This design was run with a modified .lib file in place of the original IHP SG13G2 PDK's. Gate delays, capacitances and power were changed (see the excerpt below), so these are not the results of the original IHP SG13G2. The PDK's .lef, .gds and wire RC files are unchanged.

<file path="src/rtl/imem_loader.sv">
// imem_loader: assembles a little-endian byte stream into 32-bit instruction
// words, writes them to consecutive instruction-memory addresses from 0, and
// raises cu_enable once the program is resident.
// Optional checksum trailer byte: define IMEM_LOADER_CHKSUM_EN.
module imem_loader #(
   parameter int ADDR_W = 5,
   parameter int DEPTH  = 32
) (
   input  logic              clk,
   input  logic              rst,
   input  logic              load_start,
   input  logic [ADDR_W:0]   load_len,
   input  logic              in_valid,
   input  logic [7:0]        in_data,
   output logic              in_ready,
   output logic              wr_en,
   output logic [31:0]       wr_addr,
   output logic [31:0]       wr_data,
   output logic              busy,
   output logic              done,
   output logic              err,
   output logic              cu_enable
);

   typedef enum logic [2:0] {
      IDLE  = 3'd0,
      RECV  = 3'd1,
      WRITE = 3'd2,
`ifdef IMEM_LOADER_CHKSUM_EN
      CHK   = 3'd3,
`endif
      DONE  = 3'd4
   } state_t;

   localparam logic [ADDR_W:0]   DEPTH_L = (ADDR_W+1)'(DEPTH);
   localparam logic [ADDR_W:0]   ONE_L   = (ADDR_W+1)'(1);
   localparam logic [ADDR_W-1:0] ONE_W   = ADDR_W'(1);

   state_t            state_q, state_d;
   logic [ADDR_W:0]   len_q, len_d;
   logic [ADDR_W-1:0] word_cnt_q, word_cnt_d;
   logic [1:0]        byte_cnt_q, byte_cnt_d;
   logic [31:0]       asm_q, asm_d;
   // last committed address/data, so the write bus is stable between strobes
   logic [ADDR_W-1:0] addr_hold_q, addr_hold_d;
   logic [31:0]       data_hold_q, data_hold_d;
`ifdef IMEM_LOADER_CHKSUM_EN
   logic [7:0]        sum_q, sum_d;
   logic              err_q, err_d;
`endif

   logic [ADDR_W:0]   len_clamp;
   logic              last_word;

   assign len_clamp = (load_len > DEPTH_L) ? DEPTH_L : load_len;
   assign last_word = ({1'b0, word_cnt_q} == (len_q - ONE_L));

   // state and datapath registers, synchronous active-low reset
   always_ff @(posedge clk) begin
      if (!rst) begin
         state_q     <= IDLE;
         len_q       <= '0;
         word_cnt_q  <= '0;
         byte_cnt_q  <= '0;
         asm_q       <= '0;
         addr_hold_q <= '0;
         data_hold_q <= '0;
`ifdef IMEM_LOADER_CHKSUM_EN
         sum_q       <= '0;
         err_q       <= 1'b0;
`endif
      end else begin
         state_q     <= state_d;
         len_q       <= len_d;
         word_cnt_q  <= word_cnt_d;
         byte_cnt_q  <= byte_cnt_d;
         asm_q       <= asm_d;
         addr_hold_q <= addr_hold_d;
         data_hold_q <= data_hold_d;
`ifdef IMEM_LOADER_CHKSUM_EN
         sum_q       <= sum_d;
         err_q       <= err_d;
`endif
      end
   end

   // next-state, datapath updates and handshake/strobe outputs
   always_comb begin
      state_d     = state_q;
      len_d       = len_q;
      word_cnt_d  = word_cnt_q;
      byte_cnt_d  = byte_cnt_q;
      asm_d       = asm_q;
      addr_hold_d = addr_hold_q;
      data_hold_d = data_hold_q;
`ifdef IMEM_LOADER_CHKSUM_EN
      sum_d       = sum_q;
      err_d       = err_q;
`endif
      in_ready    = 1'b0;
      wr_en       = 1'b0;

      case (state_q)
         IDLE, DONE: begin
            if (load_start) begin
               len_d      = len_clamp;
               word_cnt_d = '0;
               byte_cnt_d = '0;
               asm_d      = '0;
`ifdef IMEM_LOADER_CHKSUM_EN
               sum_d      = '0;
               err_d      = 1'b0;
`endif
               state_d    = (len_clamp == '0) ? DONE : RECV;
            end
         end
         RECV: begin
            in_ready = 1'b1;
            if (in_valid) begin
               for (int i = 0; i < 4; i++) begin
                  if (byte_cnt_q == 2'(i)) asm_d[i*8 +: 8] = in_data;
               end
`ifdef IMEM_LOADER_CHKSUM_EN
               sum_d = sum_q + in_data;
`endif
               byte_cnt_d = byte_cnt_q + 2'd1;
               if (byte_cnt_q == 2'd3) state_d = WRITE;
            end
         end
         WRITE: begin
            wr_en       = 1'b1;
            addr_hold_d = word_cnt_q;
            data_hold_d = asm_q;
            if (last_word) begin
`ifdef IMEM_LOADER_CHKSUM_EN
               state_d = CHK;
`else
               state_d = DONE;
`endif
            end else begin
               word_cnt_d = word_cnt_q + ONE_W;
               state_d    = RECV;
            end
         end
`ifdef IMEM_LOADER_CHKSUM_EN
         CHK: begin
            in_ready = 1'b1;
            if (in_valid) begin
               err_d   = ((sum_q + in_data) != 8'd0);
               state_d = DONE;
            end
         end
`endif
         default: state_d = IDLE;
      endcase
   end

   // write bus shows the live word during WRITE, the last committed one otherwise
   assign wr_addr   = {{(32-ADDR_W){1'b0}}, (wr_en ? word_cnt_q : addr_hold_q)};
   assign wr_data   = wr_en ? asm_q : data_hold_q;
   assign done      = (state_q == DONE);
`ifdef IMEM_LOADER_CHKSUM_EN
   assign busy      = (state_q == RECV) || (state_q == WRITE) || (state_q == CHK);
   assign err       = err_q;
`else
   assign busy      = (state_q == RECV) || (state_q == WRITE);
   assign err       = 1'b0;
`endif
   assign cu_enable = done & ~err;

endmodule

</file>
<file path="config.mk">
export PLATFORM = ihp-sg13g2
export DESIGN_NAME = imem_loader
export DESIGN_NICKNAME = d
export VERILOG_FILES = /design/src/rtl/imem_loader.sv
export SDC_FILE = /design/constraint.sdc
export NUM_CORES = 1
export LEC_CHECK = 0
export ABC_AREA = 1
export CORE_MARGIN = 20
export CORE_UTILIZATION = 56
export CTS_CLUSTER_DIAMETER = 60
export DETAILED_ROUTE_END_ITERATION = 7
export DONT_BUFFER_PORTS = 1
export LIB_FILES = /design/modified/sg13g2_stdcell_typ_1p20V_25C.lib
export PLACE_DENSITY = 0.78
export SYNTH_ARGS = -nofsm -noshare
export SYNTH_HDL_FRONTEND = slang
export SYNTH_SLANG_ARGS = --single-unit
</file>
<file path="constraint.sdc">
create_clock -name clk -period 0.85 [get_ports clk]
set_input_delay 0.17 -clock clk [delete_from_list [all_inputs] [get_ports clk]]
set_output_delay 0.17 -clock clk [all_outputs]
set_load 0.05 [all_outputs]
</file>
<file path="ihp-sg13g2_excerpts/config.mk">
# From ihp-sg13g2/config.mk (excerpt)
# A value set with ?= is a default, which the design's own settings replace.
export DONT_USE_CELLS += \
sg13g2_lgcp_1 \
sg13g2_sighold \
sg13g2_slgcp_1 \
sg13g2_dfrbp_2
export CORE_MARGIN ?= 17.5
export PLACE_DENSITY ?= 0.65
export MIN_ROUTING_LAYER    ?= Metal2
export MAX_ROUTING_LAYER    ?= Metal5
</file>
<file path="ihp-sg13g2_excerpts/tech.lef">
# From ihp-sg13g2/lef/sg13g2_tech.lef (excerpt)
LAYER Metal1
  TYPE ROUTING ;
  DIRECTION HORIZONTAL ;
  PITCH 0.42 ;
  WIDTH 0.16 ;
END Metal1
LAYER Metal2
  TYPE ROUTING ;
  DIRECTION VERTICAL ;
  PITCH 0.48 ;
  WIDTH 0.20 ;
END Metal2
LAYER Metal3
  TYPE ROUTING ;
  DIRECTION HORIZONTAL ;
  PITCH 0.42 ;
  WIDTH 0.20 ;
END Metal3
LAYER Metal4
  TYPE ROUTING ;
  DIRECTION VERTICAL ;
  PITCH 0.48 ;
  WIDTH 0.20 ;
END Metal4
LAYER Metal5
  TYPE ROUTING ;
  DIRECTION HORIZONTAL ;
  PITCH 0.42 ;
  WIDTH 0.20 ;
END Metal5
# From ihp-sg13g2/lef/sg13g2_stdcell.lef (excerpt)
SITE CoreSite
  CLASS CORE ;
  SIZE 0.48 BY 3.78 ;
END CoreSite
</file>
<file path="ihp-sg13g2_excerpts/setRC.tcl">
# From ihp-sg13g2/setRC.tcl (excerpt)
# kohm/um and pF/um, for estimates until the routed wires are extracted.
set_layer_rc -layer Metal2 -resistance 2.53519E-03 -capacitance 1.69121E-04
set_layer_rc -layer Metal3 -resistance 1.54329E-03 -capacitance 1.82832E-04
set_layer_rc -layer Metal4 -resistance 6.31424E-04 -capacitance 1.66454E-04
set_layer_rc -layer Metal5 -resistance 6.84051E-04 -capacitance 8.57431E-05
set_wire_rc -signal -resistance 2.07259E-03 -capacitance 1.73072E-04
set_wire_rc -clock -resistance 2.48603E-03 -capacitance 1.44812E-04
</file>
<file path="ihp-sg13g2_excerpts/modified/cells.lib">
/* Modified .lib (not the original IHP SG13G2 values) */
/* Excerpt of the modified library that the flow read. Cells: for some kinds of gate, the type with
   the most total area after synthesis of the first run. It also covers part of the worst setup path
   after layout of the first run. Delay tables are given for some arcs of that path, cut to the rows
   and columns near its slews and loads. Of an arc's conditions, only those that set its delay on
   the path are kept. The other tables are samples, cut to their first index points. Other cells,
   attributes and tables are omitted. */
/* /design/modified/sg13g2_stdcell_typ_1p20V_25C.lib (modified) */
library (sg13g2_stdcell_typ_1p20V_25C) {
  delay_model : table_lookup;
  capacitive_load_unit (1,pf);
  leakage_power_unit : "1pW";
  time_unit : "1ns";
  voltage_unit : "1V";
  input_threshold_pct_fall : 50;
  input_threshold_pct_rise : 50;
  nom_voltage : 1.2;
  output_threshold_pct_fall : 50;
  output_threshold_pct_rise : 50;
  slew_lower_threshold_pct_fall : 20;
  slew_lower_threshold_pct_rise : 20;
  slew_upper_threshold_pct_fall : 80;
  slew_upper_threshold_pct_rise : 80;
  power_lut_template (POWER_7x7ds1) {
    variable_1 : input_transition_time;
    variable_2 : total_output_net_capacitance;
  }
  lu_table_template (TIMING_DELAY_7x7ds1) {
    variable_1 : input_net_transition;
    variable_2 : total_output_net_capacitance;
  }
  power_lut_template (passive_POWER_7x1ds1) {
    variable_1 : input_transition_time;
  }
  cell (sg13g2_a21oi_1) {
    area : 9.072;
    cell_leakage_power : 203.769;
    pin (Y) {
      direction : "output";
      function : "!((A1*A2)+B1)";
      max_capacitance : 0.3;
      timing () {
        related_pin : "B1";
        timing_sense : negative_unate;
        timing_type : combinational;
        when : "(A1 * !A2)";
        cell_rise (TIMING_DELAY_7x7ds1) {
          index_1 ("0.0186, 0.0966, 0.174");
          index_2 ("0.001, 0.0234");
          values ( \
            "0.036729, 0.147642", \
            "0.0593236, 0.176889", \
            "0.0730921, 0.20478" \
          );
        }
      }
      internal_power () {
        related_pin : "B1";
        rise_power (POWER_7x7ds1) {
          index_1 ("0.0186, 0.0966");
          index_2 ("0.001, 0.0234, 0.039");
          values ( \
            "0.00194021, 0.00232732, 0.00229161", \
            "0.00188878, 0.00211201, 0.00215356" \
          );
        }
      }
    }
    pin (A1) {
      direction : "input";
      capacitance : 0.0020796;
      rise_capacitance : 0.00206028;
      fall_capacitance : 0.00209892;
    }
    pin (A2) {
      direction : "input";
      capacitance : 0.00210415;
      rise_capacitance : 0.00213612;
      fall_capacitance : 0.00207218;
    }
    pin (B1) {
      direction : "input";
      capacitance : 0.00198602;
      rise_capacitance : 0.00203467;
      fall_capacitance : 0.00193738;
    }
  }
  cell (sg13g2_and3_1) {
    area : 12.7008;
    cell_leakage_power : 197.994;
    pin (X) {
      direction : "output";
      function : "(A*B*C)";
      max_capacitance : 0.3;
      timing () {
        related_pin : "A";
        timing_sense : positive_unate;
        timing_type : combinational;
        cell_rise (TIMING_DELAY_7x7ds1) {
          index_1 ("0.0186, 0.0966, 0.174");
          index_2 ("0.001, 0.0234, 0.039");
          values ( \
            "0.109678, 0.20192, 0.255555", \
            "0.148474, 0.241338, 0.295324", \
            "0.176716, 0.271452, 0.325465" \
          );
        }
      }
    }
    pin (A) {
      direction : "input";
      capacitance : 0.00213;
      rise_capacitance : 0.00212402;
      fall_capacitance : 0.00213598;
    }
    pin (B) {
      direction : "input";
      capacitance : 0.0021121;
      rise_capacitance : 0.00214749;
      fall_capacitance : 0.00207672;
    }
    pin (C) {
      direction : "input";
      capacitance : 0.00211888;
      rise_capacitance : 0.00216435;
      fall_capacitance : 0.00207341;
    }
  }
  cell (sg13g2_buf_1) {
    area : 7.2576;
    cell_leakage_power : 143.412;
    pin (X) {
      direction : "output";
      function : "A";
      max_capacitance : 0.3;
    }
    pin (A) {
      direction : "input";
      capacitance : 0.00162964;
      rise_capacitance : 0.00165077;
      fall_capacitance : 0.00160852;
    }
  }
  cell (sg13g2_buf_2) {
    area : 9.072;
    pin (X) {
      direction : "output";
      function : "A";
      max_capacitance : 0.6;
      timing () {
        related_pin : "A";
        timing_sense : positive_unate;
        timing_type : combinational;
        cell_fall (TIMING_DELAY_7x7ds1) {
          index_1 ("0.0186, 0.0966, 0.174");
          index_2 ("0.001, 0.0468");
          values ( \
            "0.0744782, 0.149533", \
            "0.118741, 0.195382", \
            "0.147842, 0.226807" \
          );
        }
      }
    }
    pin (A) {
      direction : "input";
      capacitance : 0.00188587;
      rise_capacitance : 0.00191736;
      fall_capacitance : 0.00185437;
    }
  }
  cell (sg13g2_dfrbpq_1) {
    area : 48.9888;
    cell_leakage_power : 587.093;
    pin (Q) {
      direction : "output";
      function : "IQ";
      max_capacitance : 0.3;
    }
    pin (CLK) {
      direction : "input";
      capacitance : 0.00276968;
      rise_capacitance : 0.00296935;
      fall_capacitance : 0.00253673;
      internal_power () {
        rise_power (passive_POWER_7x1ds1) {
          index_1 ("0.0186, 0.0966");
          values ( \
            "0.0082851, 0.00799537" \
          );
        }
      }
    }
    pin (D) {
      direction : "input";
      capacitance : 0.00141962;
      rise_capacitance : 0.00140953;
      fall_capacitance : 0.00142972;
    }
    pin (RESET_B) {
      direction : "input";
      capacitance : 0.00508666;
      rise_capacitance : 0.00509659;
      fall_capacitance : 0.00507838;
    }
    ff (IQ,IQN) {
      clear : "RESET_B'";
      clocked_on : "CLK";
      next_state : "D";
    }
  }
  cell (sg13g2_dfrbpq_2) {
    area : 50.8032;
    pin (Q) {
      direction : "output";
      function : "IQ";
      max_capacitance : 0.6;
      timing () {
        related_pin : "CLK";
        timing_sense : non_unate;
        timing_type : rising_edge;
        cell_fall (TIMING_DELAY_7x7ds1) {
          index_1 ("0.0186, 0.0966, 0.174");
          index_2 ("0.001, 0.0468, 0.078");
          values ( \
            "0.143445, 0.197085, 0.227236", \
            "0.175761, 0.22934, 0.259523", \
            "0.197532, 0.251106, 0.281293" \
          );
        }
      }
    }
    pin (CLK) {
      direction : "input";
      capacitance : 0.00277906;
      rise_capacitance : 0.00297907;
      fall_capacitance : 0.00254571;
    }
    pin (D) {
      direction : "input";
      capacitance : 0.00142328;
      rise_capacitance : 0.00141333;
      fall_capacitance : 0.00143324;
    }
    pin (RESET_B) {
      direction : "input";
      capacitance : 0.00513072;
      rise_capacitance : 0.00514108;
      fall_capacitance : 0.00512209;
    }
    ff (IQ,IQN) {
      clear : "RESET_B'";
      clocked_on : "CLK";
      next_state : "D";
    }
  }
  cell (sg13g2_inv_1) {
    area : 5.4432;
    cell_leakage_power : 69.9336;
    pin (Y) {
      direction : "output";
      function : "!(A)";
      max_capacitance : 0.3;
    }
    pin (A) {
      direction : "input";
      capacitance : 0.00229396;
      rise_capacitance : 0.00233536;
      fall_capacitance : 0.00225257;
    }
  }
  cell (sg13g2_inv_4) {
    area : 10.8864;
    pin (Y) {
      direction : "output";
      function : "!(A)";
      max_capacitance : 1.2;
      timing () {
        related_pin : "A";
        timing_sense : negative_unate;
        timing_type : combinational;
        cell_fall (TIMING_DELAY_7x7ds1) {
          index_1 ("0.0966, 0.174");
          index_2 ("0.001, 0.0936, 0.156");
          values ( \
            "0.0466912, 0.171808, 0.227126", \
            "0.0583035, 0.221375, 0.286696" \
          );
        }
      }
    }
    pin (A) {
      direction : "input";
      capacitance : 0.00897688;
      rise_capacitance : 0.00913784;
      fall_capacitance : 0.00881584;
    }
  }
  cell (sg13g2_nand2_1) {
    area : 7.2576;
    cell_leakage_power : 95.0574;
    pin (Y) {
      direction : "output";
      function : "!(A*B)";
      max_capacitance : 0.3;
      internal_power () {
        related_pin : "B";
        rise_power (POWER_7x7ds1) {
          index_1 ("0.0186, 0.0966, 0.174");
          index_2 ("0.001, 0.0234");
          values ( \
            "0.00118925, 0.0012792", \
            "0.00109625, 0.00119621", \
            "0.00116717, 0.00115861" \
          );
        }
      }
    }
    pin (A) {
      direction : "input";
      capacitance : 0.00225103;
      rise_capacitance : 0.00228356;
      fall_capacitance : 0.00221849;
    }
    pin (B) {
      direction : "input";
      capacitance : 0.00232293;
      rise_capacitance : 0.0024149;
      fall_capacitance : 0.00223096;
    }
  }
  cell (sg13g2_nand2_2) {
    area : 10.8864;
    pin (Y) {
      direction : "output";
      function : "!(A*B)";
      max_capacitance : 0.6;
      timing () {
        related_pin : "A";
        timing_sense : negative_unate;
        timing_type : combinational;
        cell_rise (TIMING_DELAY_7x7ds1) {
          index_1 ("0.0186, 0.0966");
          index_2 ("0.001, 0.0468");
          values ( \
            "0.017787, 0.075423", \
            "0.0339056, 0.112536" \
          );
        }
      }
    }
    pin (A) {
      direction : "input";
      capacitance : 0.00436146;
      rise_capacitance : 0.00443369;
      fall_capacitance : 0.00428924;
    }
    pin (B) {
      direction : "input";
      capacitance : 0.00445624;
      rise_capacitance : 0.0046428;
      fall_capacitance : 0.00426968;
    }
  }
  cell (sg13g2_nor2_1) {
    area : 7.2576;
    cell_leakage_power : 158.384;
    pin (Y) {
      direction : "output";
      function : "!(A+B)";
      max_capacitance : 0.3;
    }
    pin (A) {
      direction : "input";
      capacitance : 0.00240214;
      rise_capacitance : 0.00237962;
      fall_capacitance : 0.00242465;
    }
    pin (B) {
      direction : "input";
      capacitance : 0.00230606;
      rise_capacitance : 0.00236429;
      fall_capacitance : 0.00224782;
    }
  }
  cell (sg13g2_nor3_2) {
    area : 16.3296;
    pin (Y) {
      direction : "output";
      function : "!(A+B+C)";
      max_capacitance : 0.6;
      timing () {
        related_pin : "C";
        timing_sense : negative_unate;
        timing_type : combinational;
        cell_rise (TIMING_DELAY_7x7ds1) {
          index_1 ("0.0186, 0.0966, 0.174");
          index_2 ("0.001, 0.0468");
          values ( \
            "0.0481498, 0.263667", \
            "0.0723085, 0.294153", \
            "0.0871427, 0.325986" \
          );
        }
      }
    }
    pin (A) {
      direction : "input";
      capacitance : 0.00455016;
      rise_capacitance : 0.00449819;
      fall_capacitance : 0.00460212;
    }
    pin (B) {
      direction : "input";
      capacitance : 0.00454392;
      rise_capacitance : 0.00454262;
      fall_capacitance : 0.00454522;
    }
    pin (C) {
      direction : "input";
      capacitance : 0.00440176;
      rise_capacitance : 0.00453709;
      fall_capacitance : 0.00426643;
    }
  }
  cell (sg13g2_o21ai_1) {
    area : 9.072;
    cell_leakage_power : 121.574;
    pin (Y) {
      direction : "output";
      function : "!((A1+A2)*B1)";
      max_capacitance : 0.3;
      timing () {
        related_pin : "A1";
        timing_sense : negative_unate;
        timing_type : combinational;
        cell_fall (TIMING_DELAY_7x7ds1) {
          index_1 ("0.0186, 0.0966");
          index_2 ("0.001, 0.0234");
          values ( \
            "0.0370742, 0.113107", \
            "0.0585698, 0.141244" \
          );
        }
      }
    }
    pin (A1) {
      direction : "input";
      capacitance : 0.00232637;
      rise_capacitance : 0.00239028;
      fall_capacitance : 0.00226245;
    }
    pin (A2) {
      direction : "input";
      capacitance : 0.00230501;
      rise_capacitance : 0.002434;
      fall_capacitance : 0.00217603;
    }
    pin (B1) {
      direction : "input";
      capacitance : 0.00221464;
      rise_capacitance : 0.00227674;
      fall_capacitance : 0.00215255;
    }
  }
  cell (sg13g2_tiehi) {
    area : 7.2576;
    cell_leakage_power : 72.002;
    pin (L_HI) {
      direction : "output";
      function : "1";
    }
  }
}
</file>
(results with the modified .lib)
# Use of the excerpt's cells after synthesis of the first run

Cells by type:

| library cell                  | number | area of all instances (sq um) |
|---|---|---|
| dfrbpq_1                      | 85     | 4,164.0 |
| nand2_1                       | 165    | 1,197.5 |
| a21oi_1                       | 84     | 762.0 |
| buf_1                         | 43     | 312.1 |
| o21ai_1                       | 30     | 272.2 |
| inv_1                         | 36     | 196.0 |
| nor2_1                        | 18     | 130.6 |
| buf_2                         | 6      | 54.4 |
| inv_4                         | 4      | 43.5 |
| nand2_2                       | 4      | 43.5 |
| nor3_2                        | 1      | 16.3 |
| and3_1                        | 1      | 12.7 |
| tiehi                         | 1      | 7.3 |
| types not in the excerpt (10) | 43     | 426.2 |
| total                         | 521    | 7,638.4 |

# Worst setup path after layout of the first run, arc by arc

Loads are pin plus wire capacitance. Wire resistance can move a delay away from a plain table lookup.

Path type: register to register
Launch clock arrival: 0.3774 ns

Arcs:

| library cell | pins     | transitions  | wire delay to the input (ns) | input transition (ns) | fanout | output load (pF) | cell delay (ns) | arrival at the output (ns) |
|---|---|---|---|---|---|---|---|---|
| dfrbpq_2     | CLK -> Q | rise -> fall | 0.0000                       | 0.0445                | 2      | 0.0172           | 0.1731          | 0.5505 |
| buf_2        | A -> X   | fall -> fall | 0.0002                       | 0.0337                | 1      | 0.0102           | 0.0981          | 0.6488 |
| buf_8        | A -> X   | fall -> fall | 0.0002                       | 0.0348                | 2      | 0.0130           | 0.0915          | 0.7404 |
| nor3_2       | C -> Y   | fall -> rise | 0.0003                       | 0.0256                | 2      | 0.0203           | 0.1411          | 0.8818 |
| inv_4        | A -> Y   | rise -> fall | 0.0005                       | 0.1628                | 2      | 0.0161           | 0.0823          | 0.9645 |
| buf_8        | A -> X   | fall -> fall | 0.0002                       | 0.0577                | 1      | 0.0074           | 0.1024          | 1.0671 |
| buf_8        | A -> X   | fall -> fall | 0.0001                       | 0.0242                | 4      | 0.0193           | 0.0880          | 1.1552 |
| nand2_2      | A -> Y   | fall -> rise | 0.0004                       | 0.0277                | 2      | 0.0107           | 0.0324          | 1.1879 |
| nand2_2      | B -> Y   | rise -> fall | 0.0001                       | 0.0322                | 5      | 0.0258           | 0.0806          | 1.2687 |
| nor2_2       | B -> Y   | fall -> rise | 0.0005                       | 0.0760                | 3      | 0.0291           | 0.1468          | 1.4160 |
| buf_8        | A -> X   | rise -> rise | 0.0004                       | 0.1426                | 5      | 0.0204           | 0.1416          | 1.5580 |
| o21ai_1      | A1 -> Y  | rise -> fall | 0.0002                       | 0.0356                | 1      | 0.0066           | 0.0610          | 1.6192 |
| a21oi_1      | B1 -> Y  | fall -> rise | 0.0001                       | 0.0610                | 1      | 0.0072           | 0.0806          | 1.7000 |

Arrival: 1.7000 ns
Required time: 1.1181 ns
Path slack: -0.5819 ns

(results with the modified .lib)
==> metrics.cfg, run 1 <==
[timing]
setup_ws_ns = -0.582
max_clock_freq_mhz = 698
rsz0062_at_grt = yes
fin_crit_ns = 1.43
hold_viol = 0
hold-worst-slack_ns = 0.0403
finalSetupTns_ns = -47.94
finalSetupViolations = 127
report.final.slew_viol_count = 0
drv_fanout = 1
maxSlewHeadroom_pct = 88.5
fin_skew_ns = 0.00523
min_period_over_period_pct = 168
tightest_slew_ns = 0.289

[synthesis]
syn-cell-area_um2 = 7640
netlist-cell-type-count = 23
yosysSeqAreaShare_pct = 54.5
synth.avg_cell_area_um2 = 14.7
netlist_instances = 521
synth-seq-cells = 85
synth_warnings = 1

[critical_path]
crit_arrival_ns = 1.70
crit_chain = buf_2 > buf_8 > nor3_2 > inv_4 > buf_8 > buf_8 > nand2_2 > nand2_2 > nor2_2 > buf_8 > o21ai_1 > a21oi_1
path_class = reg -> reg
crit_path_end_kind = flip-flop
start_kind = flip-flop
cp_top_family = buffers and inverters
cp_slowest_cell = dfrbpq_2
cpMostUsedCell = buf_8
cp_slowest_stage_delay_ns = 0.17
critPathMaxFanout = 5
critPathBufInv = 6
required_ns = 1.12

[cts]
clock_latency_ns = 0.38
cts.path.max_buffers = 2
cts_buffers = 17
cts-root-buf = buf_4
cts_max_level = 4
cts_tree = done
cts.sinks = 85
cts.clk_slew.worst_paths_ns = 0.04

[drt]
postRouteAntennaNets = 0
vias = 4415
routed_via_density = 5.46
routedWlPerCell_um = 24.9
drc_errors = 0
firstDrtPassIters = 5
wirelength_um = 20200
drt_iter0_markers = 334

[run_status]
violations = fanout limit, setup timing
outcome = finished with violations

[floorplan]
design.core.area_um2 = 13200
dieArea_um2 = 24600
taps = 0
rows = 30
io_pins = 88
start_util_pct = 58.0
fp.dieH_um = 157
die_x_um = 157

[place]
port_buffers = 0
dpl.hpwl_um = 12100
post-place-ws_ns = -0.329
gp_congestion = 0.547

[power]
ir_worst_vdd_mv = 16.5
p_per_area_nw_per_um2 = 793
leakage_nw = 279

[grt]
grt_pass1_vias = 4079
overflow = 0
antenna_found_initial = 0
grt_usage_pct = 9.71
grt_max_degree = 28
grt_pass1_wl_um = 26700

[final_layout]
seqCellArea_um2 = 4170
layout_common_cells = 128 x buf_1, 85 x nand2_1, 85 x tiehi
drive_gt1_share_pct = 28.1
fin_nets = 814
multi_input_area_um2 = 3270
area_delta_synth_final_pct = 49.4
fillers = 418
final_common_cell = buf_1
diodes = 0

[worst_hold_path]
holdCritPathClass = in -> reg

[run]
maxCapViolations = 0

layer usage:
metal	up-vias	global-route usage, %	wire length, µm
Metal1	2169	-	-
Metal2	2020	25.8	10900
Metal3	224	14.3	7920
Metal4	2	0.132	1340
Metal5	-	0	21
tightest hold or removal path: stages:
cell	delay, ns
nand2_2	0.03
buf_1	0.08
o21ai_1	0.06
nand2_1	0.03
a21oi_1	0.02
synthesized netlist by cell type:
library cell	n	area, µm²
nand2_1	165	1200
dfrbpq_1	85	4160
a21oi_1	84	762
buf_1	43	312
inv_1	36	196
o21ai_1	30	272
nor2_1	18	131
nand3_1	10	90.7
nor2b_1	7	63.5
a22oi_1	6	65.1
buf_2	6	54.4
nor3_1	6	54.4
inv_4	4	43.5
nand2_2	4	43.5
nand2b_1	4	36.3
nor2_2	4	43.5
a21oi_2	2	29.0
buf_4	2	29.0
and3_1	1	12.7
inv_2	1	7.26
nor3_2	1	16.3
tiehi	1	7.26
tielo	1	7.26
report_power, final:
part           total [W]  switching (W)  internal, W
clock            0.00283        0.00105      0.00178
sequential       0.00449       0.000131      0.00436
combinational    0.00173        0.00102     0.000712
timing repair:
action,4_1_cts,5_1_grt
hold endpoints to repair,36,0
gates resized for setup,96,76
endpoints found under the setup margin,127,127
pin swaps,20,38
setup buffers,32,16
hold buffers,10,0
path summary, 6_finish.rpt:
path              slack [ns]  cells past startpoint        from       endpoint
setup / recovery       -0.58                     12  state_q[1]       asm_q[3]
hold / removal          0.04                      5    in_valid  byte_cnt_q[0]
setup reg to reg       -0.58                     12  state_q[1]       asm_q[3]
hold reg to reg         0.25                      2   asm_q[24]      asm_q[24]
registers in the layout, indices dropped and copies added (netlist names):
register and flops:
len_q 6, byte_cnt_q 2, addr_hold_q 5, asm_q 32, data_hold_q 32, state_q 3, word_cnt_q 5
layout make-up:
class | instances | share of cell area [%]
clock buffers | 32 | 5.09
inverters | 41 | 2.58
multi-input cells | 342 | 28.7
flip-flops and latches | 85 | 36.5
tie cells | 113 | 7.19
repair buffers | 196 | 19.9
stage by stage:
step,util [%],std cells,instance area [µm²],power (W)
after floorplan,-,632,8740,0.00526
after global placement,71.2,735,9380,0.00551
after detailed placement,71.2,735,9380,0.00557
after CTS,82.6,795,10900,0.00865
after global routing,86.6,809,11400,0.00935
final,86.6,809,11400,0.00904
cell families (layout without fill, tap and decap cells):
logic type,Yosys count,after routing,share of synthesized area [%]
other,2,113,0.190
and+or+nand+nor,220,220,22.1
DFF,85,85,54.5
buffers and inverters,92,269,8.41
AOI/OAI and AO/OA,122,122,14.8
No activity file was read; power rests on OpenSTA's default activity.
==> run 2, diff against run 1 <==
- RECOVER_POWER: not set -> 25
- REMOVE_ABC_BUFFERS: not set -> 1
(results with the modified .lib)
==> metrics.cfg, run 2 (synthesis gave the netlist of run 1 again) <==
[power]
p_int_w = 0.00685  ; about the same
p_sw_w = 0.00261  ; +19%
switching_share_pct = 27.6  ; +3.3 points
leakage_nw = 267  ; -4.3%
p_comb_share_pct = 21.5  ; +2.4 points
pwr-share-clk_pct = 30.7  ; -0.6 points
p_per_area_nw_per_um2 = 741  ; -6.6%
pwr-share-seq_pct = 47.9  ; -1.7 points
ir_worst_vdd_mv = 26.0  ; +58%

[timing]
drv_fanout = 1  ; unchanged
hold_viol = 0  ; unchanged
rsz0062_at_grt = yes
finalSetupViolations = 127  ; unchanged
min_period_over_period_pct = 190  ; +22 points
maxSlewHeadroom_pct = 88.4  ; -0.11 points
report.final.slew_viol_count = 0  ; unchanged
max_clock_freq_mhz = 619  ; -11%
finalSetupTns_ns = -58.41  ; -10.47 ns
fin_crit_ns = 1.62  ; +0.183 ns
tightest_slew_ns = 0.292  ; +0.00284 ns
setup_ws_ns = -0.765  ; -0.183 ns
fin_skew_ns = 0.00790  ; +0.00267 ns

[critical_path]
cp_slowest_stage_delay_ns = 0.22  ; +0.05 ns
path_class = reg -> reg
cp_slowest_cell = nor3_2
crit_path_end_kind = flip-flop
start_kind = flip-flop
required_ns = 1.12  ; about the same
critPathMaxFanout = 8  ; +3
crit_arrival_ns = 1.89  ; +0.19 ns
crit_chain = buf_1 > buf_8 > nor3_2 > inv_4 > buf_8 > nand2_2 > nand2_2 > nor2_2 > inv_4 > buf_1 > o21ai_1 > a21oi_1

[cts]
cts.path.max_buffers = 2  ; unchanged
cts_max_level = 4  ; unchanged
cts.clk_slew.worst_paths_ns = 0.05  ; about the same
cts-root-buf = buf_4
cts.sinks = 85  ; unchanged
cts_buffers = 17  ; unchanged
clock_latency_ns = 0.39  ; about the same
cts_tree = done

[final_layout]
top_regs = asm_q x32, data_hold_q x32, len_q x6
diodes = 0  ; unchanged
final_common_cell = nand2_2
drive_gt1_share_pct = 41.0  ; +13 points
area_delta_synth_final_pct = 67.1
fin_nets = 850  ; +4.4%
layout_common_cells = 125 x nand2_2, 112 x buf_1, 85 x tiehi
fin_area_um2 = 12800  ; +12%

[grt]
overflow = 0  ; unchanged
grt_pass1_vias = 4695  ; +15%
grt_usage_pct = 13.2  ; +3.5 points
antenna_found_initial = 0  ; unchanged
grt_max_degree = 28  ; unchanged
grt_pass1_wl_um = 35100  ; +31%

[floorplan]
start_util_pct = 58.0  ; unchanged
dieArea_um2 = 24600  ; unchanged
io_pins = 88  ; unchanged
fp.dieH_um = 157  ; unchanged
die_x_um = 157  ; unchanged
design.core.area_um2 = 13200  ; unchanged
taps = 0  ; unchanged
rows = 30  ; unchanged

[drt]
routed_via_density = 6.70  ; +23%
wirelength_um = 31200  ; +55%
drc_errors = 0  ; unchanged
vias = 5636  ; +28%
firstDrtPassIters = 5  ; unchanged
drt_iter0_markers = 908  ; +170%
routedWlPerCell_um = 37.1  ; +49%
postRouteAntennaNets = 0  ; unchanged

[run]
maxCapViolations = 0  ; unchanged

[place]
placed_cell_area_um2 = 9490  ; +1.2%
gp_congestion = 0.562  ; +2.7%
port_buffers = 0  ; unchanged
dpl.hpwl_um = 12000  ; -0.70%

[run_status]
outcome = finished with violations
violations = fanout limit, setup timing

[worst_hold_path]
holdCritPathClass = in -> reg

-- run 2: cell count changes in the layout (fill, tap and decap cells not counted), sizes merged --
| cell | before | now |
|---|---|---|
| buf | 218 | 245 |
| dlygate4sd3 | 10 | 15 |
-- run 2: worst paths after layout --
path,start,end,slack [ns],cells past startpoint
setup reg to reg,state_q[1],asm_q[22],-0.77,12
hold reg to reg,data_hold_q[8],data_hold_q[8],0.27,2
hold / removal,load_len[0],state_q[2],0.06,5
setup / recovery,state_q[1],asm_q[22],-0.77,12
-- run 2: worst max-delay path, delay by kind of cell (launching register included) --
family	cells	cell delay (ns)
buffers and inverters	6	0.65
and+or+nand+nor	4	0.49
AOI/OAI and AO/OA	2	0.18
DFF	1	0.17
-- run 2: area by class of cell --
type                            count  area (µm²)
Sequential cell                    85        4170
Multi-Input combinational cell    342        3590
Timing Repair Buffer              232        3360
Tie cell                          113         820
Clock buffer                       28         552
Fill cell                         157         410
Inverter                           41         270
-- run 2: stage by stage --
| stage | util (%) | worst slack (ns) | hold WS (ns) | power [W] | instances |
|---|---|---|---|---|---|
| floorplan | - | -2.66 | 0.228 | 0.00515 | 581 |
| global placement | 72.0 | -0.263 | 0.237 | 0.00549 | 766 |
| detailed placement | 72.0 | -0.335 | 0.238 | 0.00555 | 766 |
| CTS | 91.0 | -0.558 | 0.0208 | 0.00866 | 820 |
| global route | 96.9 | -0.791 | 0.0275 | 0.00968 | 841 |
| finish | 96.9 | -0.765 | 0.0638 | 0.00945 | 841 |
-- run 2: per-layer routing --
layer / global-route usage [%] / share of wire (%) / up-vias / wire length (µm)
Metal5: 0 / 0.14 / - / 43
Metal4: 2.02 / 19 / 11 / 6050
Metal3: 16.1 / 35 / 705 / 10900
Metal2: 37.8 / 45 / 2687 / 14200
Metal1: - / - / 2233 / -
-- run 2: power by group through the flow --
stage                     logic (W)  registers (W)  clock network [W]
after floorplan            0.000678        0.00447                  0
after global placement      0.00100        0.00449                  0
after detailed placement    0.00105        0.00450                  0
after CTS                   0.00145        0.00446            0.00275
after global routing        0.00212        0.00453            0.00303
final                       0.00203        0.00453            0.00290
-- run 2: what timing repair did --
| action | 4_1_cts | 5_1_grt |
|---|---|---|
| pin swaps | 12 | 28 |
| hold buffers | 15 | 0 |
| setup buffers | 40 | 32 |
| endpoints found under the setup margin | 127 | 127 |
| cloned | 0 | 0 |
| resized for setup | 270 | 120 |
| hold endpoints to repair | 40 | 0 |
==> run 3, diff against run 2 <==
- PLACE_DENSITY: 0.78 -> 0.83
(results with the modified .lib)
==> metrics.cfg, run 3 (synthesis gave the netlist of run 1 again) <==
[timing]
max_clock_freq_mhz = 632  ; +2.1%
min_period_over_period_pct = 186  ; -3.9 points
finalSetupTns_ns = -62.74  ; -4.33 ns
report.final.slew_viol_count = 0  ; unchanged
fin_skew_ns = 0.0101  ; +0.00219 ns
maxSlewHeadroom_pct = 87.3  ; -1.1 points
drv_fanout = 1  ; unchanged
tightest_slew_ns = 0.320  ; +0.0280 ns
setup_ws_ns = -0.732  ; +0.0334 ns
fin_crit_ns = 1.58  ; -0.0334 ns
finalSetupViolations = 127  ; unchanged
rsz0062_at_grt = yes
hold_viol = 0  ; unchanged

[grt]
overflow = 0  ; unchanged
grt_usage_pct = 11.5  ; -1.7 points
grt_max_degree = 28  ; unchanged
grt_pass1_vias = 4479  ; -4.6%
antenna_found_initial = 0  ; unchanged
grt_pass1_wl_um = 31100  ; -12%

[power]
pwr-share-clk_pct = 30.4  ; -0.3 points
p_per_area_nw_per_um2 = 741  ; about the same
p_int_w = 0.00693  ; +1.3%
p_comb_share_pct = 22.0  ; +0.5 points
switching_share_pct = 26.8  ; -0.77 points
pwr-share-seq_pct = 47.6  ; -0.3 points
p_sw_w = 0.00254  ; -2.6%
ir_worst_vdd_mv = 11.6  ; -55%
leakage_nw = 267  ; about the same

[final_layout]
fin_nets = 849  ; -0.12%
top_regs = asm_q x32, data_hold_q x32, len_q x6
diodes = 0  ; unchanged
drive_gt1_share_pct = 37.7  ; -3.3 points
layout_common_cells = 111 x nand2_2, 110 x buf_1, 86 x buf_8
fin_area_um2 = 12800  ; +0.21%
final_common_cell = nand2_2
layout.cells.non_filler = 840  ; -0.12%
area_delta_synth_final_pct = 67.4

[critical_path]
critPathMaxFanout = 8  ; unchanged
cp_top_family = buffers and inverters
crit_arrival_ns = 1.41  ; -0.48 ns
ff2ff_setup_slack_ns = -0.71  ; +0.06 ns
critPathBufInv = 5  ; -1
required_ns = 0.68  ; -0.44 ns
start_kind = flip-flop
crit_chain = inv_4 > nor3_2 > buf_8 > buf_8 > buf_8 > nand2_1 > nand2_2 > buf_8
crit_path_end_kind = output port
path_class = reg -> out
cpMostUsedCell = buf_8
cp_slowest_cell = dfrbpq_2
cp_slowest_stage_delay_ns = 0.18  ; -0.04 ns

[drt]
routedWlPerCell_um = 34.6  ; -6.8%
top_layer = Metal5
routed_via_density = 6.49  ; -3.1%
wirelength_um = 29100  ; -6.9%
drt_iter0_markers = 683  ; -25%
vias = 5453  ; -3.2%
drc_errors = 0  ; unchanged
dr_wl_metal3_um = 10100  ; -7.8%
metal2_length_um = 14200  ; unchanged
postRouteAntennaNets = 0  ; unchanged
wl_metal4_um = 4670  ; -23%
firstDrtPassIters = 5  ; unchanged

[cts]
cts-root-buf = buf_4
clock_latency_ns = 0.38  ; about the same
cts_tree = done
cts.path.max_buffers = 2  ; unchanged
cts.sinks = 85  ; unchanged
cts_buffers = 17  ; unchanged
cts_max_level = 4  ; unchanged
cts.clk_slew.worst_paths_ns = 0.05  ; about the same

[floorplan]
dieArea_um2 = 24600  ; unchanged
start_util_pct = 58.0  ; unchanged
die_x_um = 157  ; unchanged
fp.dieH_um = 157  ; unchanged
rows = 30  ; unchanged
design.core.area_um2 = 13200  ; unchanged
io_pins = 88  ; unchanged
taps = 0  ; unchanged

[place]
gp_congestion = 0.556  ; -1.1%
placed_cell_area_um2 = 9440  ; -0.52%
placedCellCount = 757  ; -1.2%
dpl.hpwl_um = 12300  ; +2.2%
port_buffers = 0  ; unchanged

[worst_hold_path]
holdCritPathClass = in -> reg

[run_status]
violations = fanout limit, setup timing
outcome = finished with violations

[run]
maxCapViolations = 0  ; unchanged

run 3: cell count changes in the layout (fill, tap and decap cells not counted), sizes merged:
cell	change
dlygate4sd3	-1
run 3: layout make-up:
type                            instances  area, µm²
Multi-Input combinational cell        342       3470
Fill cell                             148        383
Inverter                               41        285
Clock buffer                           28        552
Timing Repair Buffer                  231       3490
Tie cell                              113        820
Sequential cell                        85       4170
run 3: power by group through the flow:
stage / clock network [W] / registers [W] / logic, W
floorplan: 0 / 0.00447 / 0.000678
global placement: 0 / 0.00449 / 0.000990
detailed placement: 0 / 0.00450 / 0.00105
CTS: 0.00278 / 0.00445 / 0.00141
global route: 0.00298 / 0.00452 / 0.00218
finish: 0.00288 / 0.00451 / 0.00209
run 3: final timing paths:
check | start | to | depth (start not counted)
hold / removal | in_data[2] | asm_q[26] | 3
hold reg to reg | asm_q[22] | asm_q[22] | 2
setup / recovery | state_q[1] | wr_data[8] | 8
setup reg to reg | state_q[1] | asm_q[4] | 13
run 3: what timing repair did:
item,CTS,global route
setup endpoints to repair,127,127
endpoints found under the hold margin,38,0
pin swaps,8,17
cloned,0,0
gates resized for setup,137,222
hold buffers,14,0
setup buffers,13,46
run 3: worst min-delay path: stages:
cell and delay, ns:
nor2b_1 0.11, nand2_2 0.05, a21oi_2 0.04
run 3: stage by stage:
stage / total power, W / worst slack, ns / hold slack, ns / utilization, %
CTS: 0.00864 / -0.584 / 0.00621 / 85.3
detailed placement: 0.00555 / -0.387 / 0.239 / 71.7
finish: 0.00947 / -0.732 / 0.0294 / 97.1
global placement: 0.00548 / -0.293 / 0.238 / 71.7
floorplan: 0.00515 / -2.66 / 0.228 / -
global route: 0.00968 / -0.807 / -0.000529 / 97.1
run 3: routing by layer:
| layer | track usage (%) | up-vias |
|---|---|---|
| Metal3 | 14.5 | 592 |
| Metal5 | 0 | - |
| Metal4 | 1.31 | 24 |
| Metal1 | - | 2236 |
| Metal2 | 32.6 | 2601 |
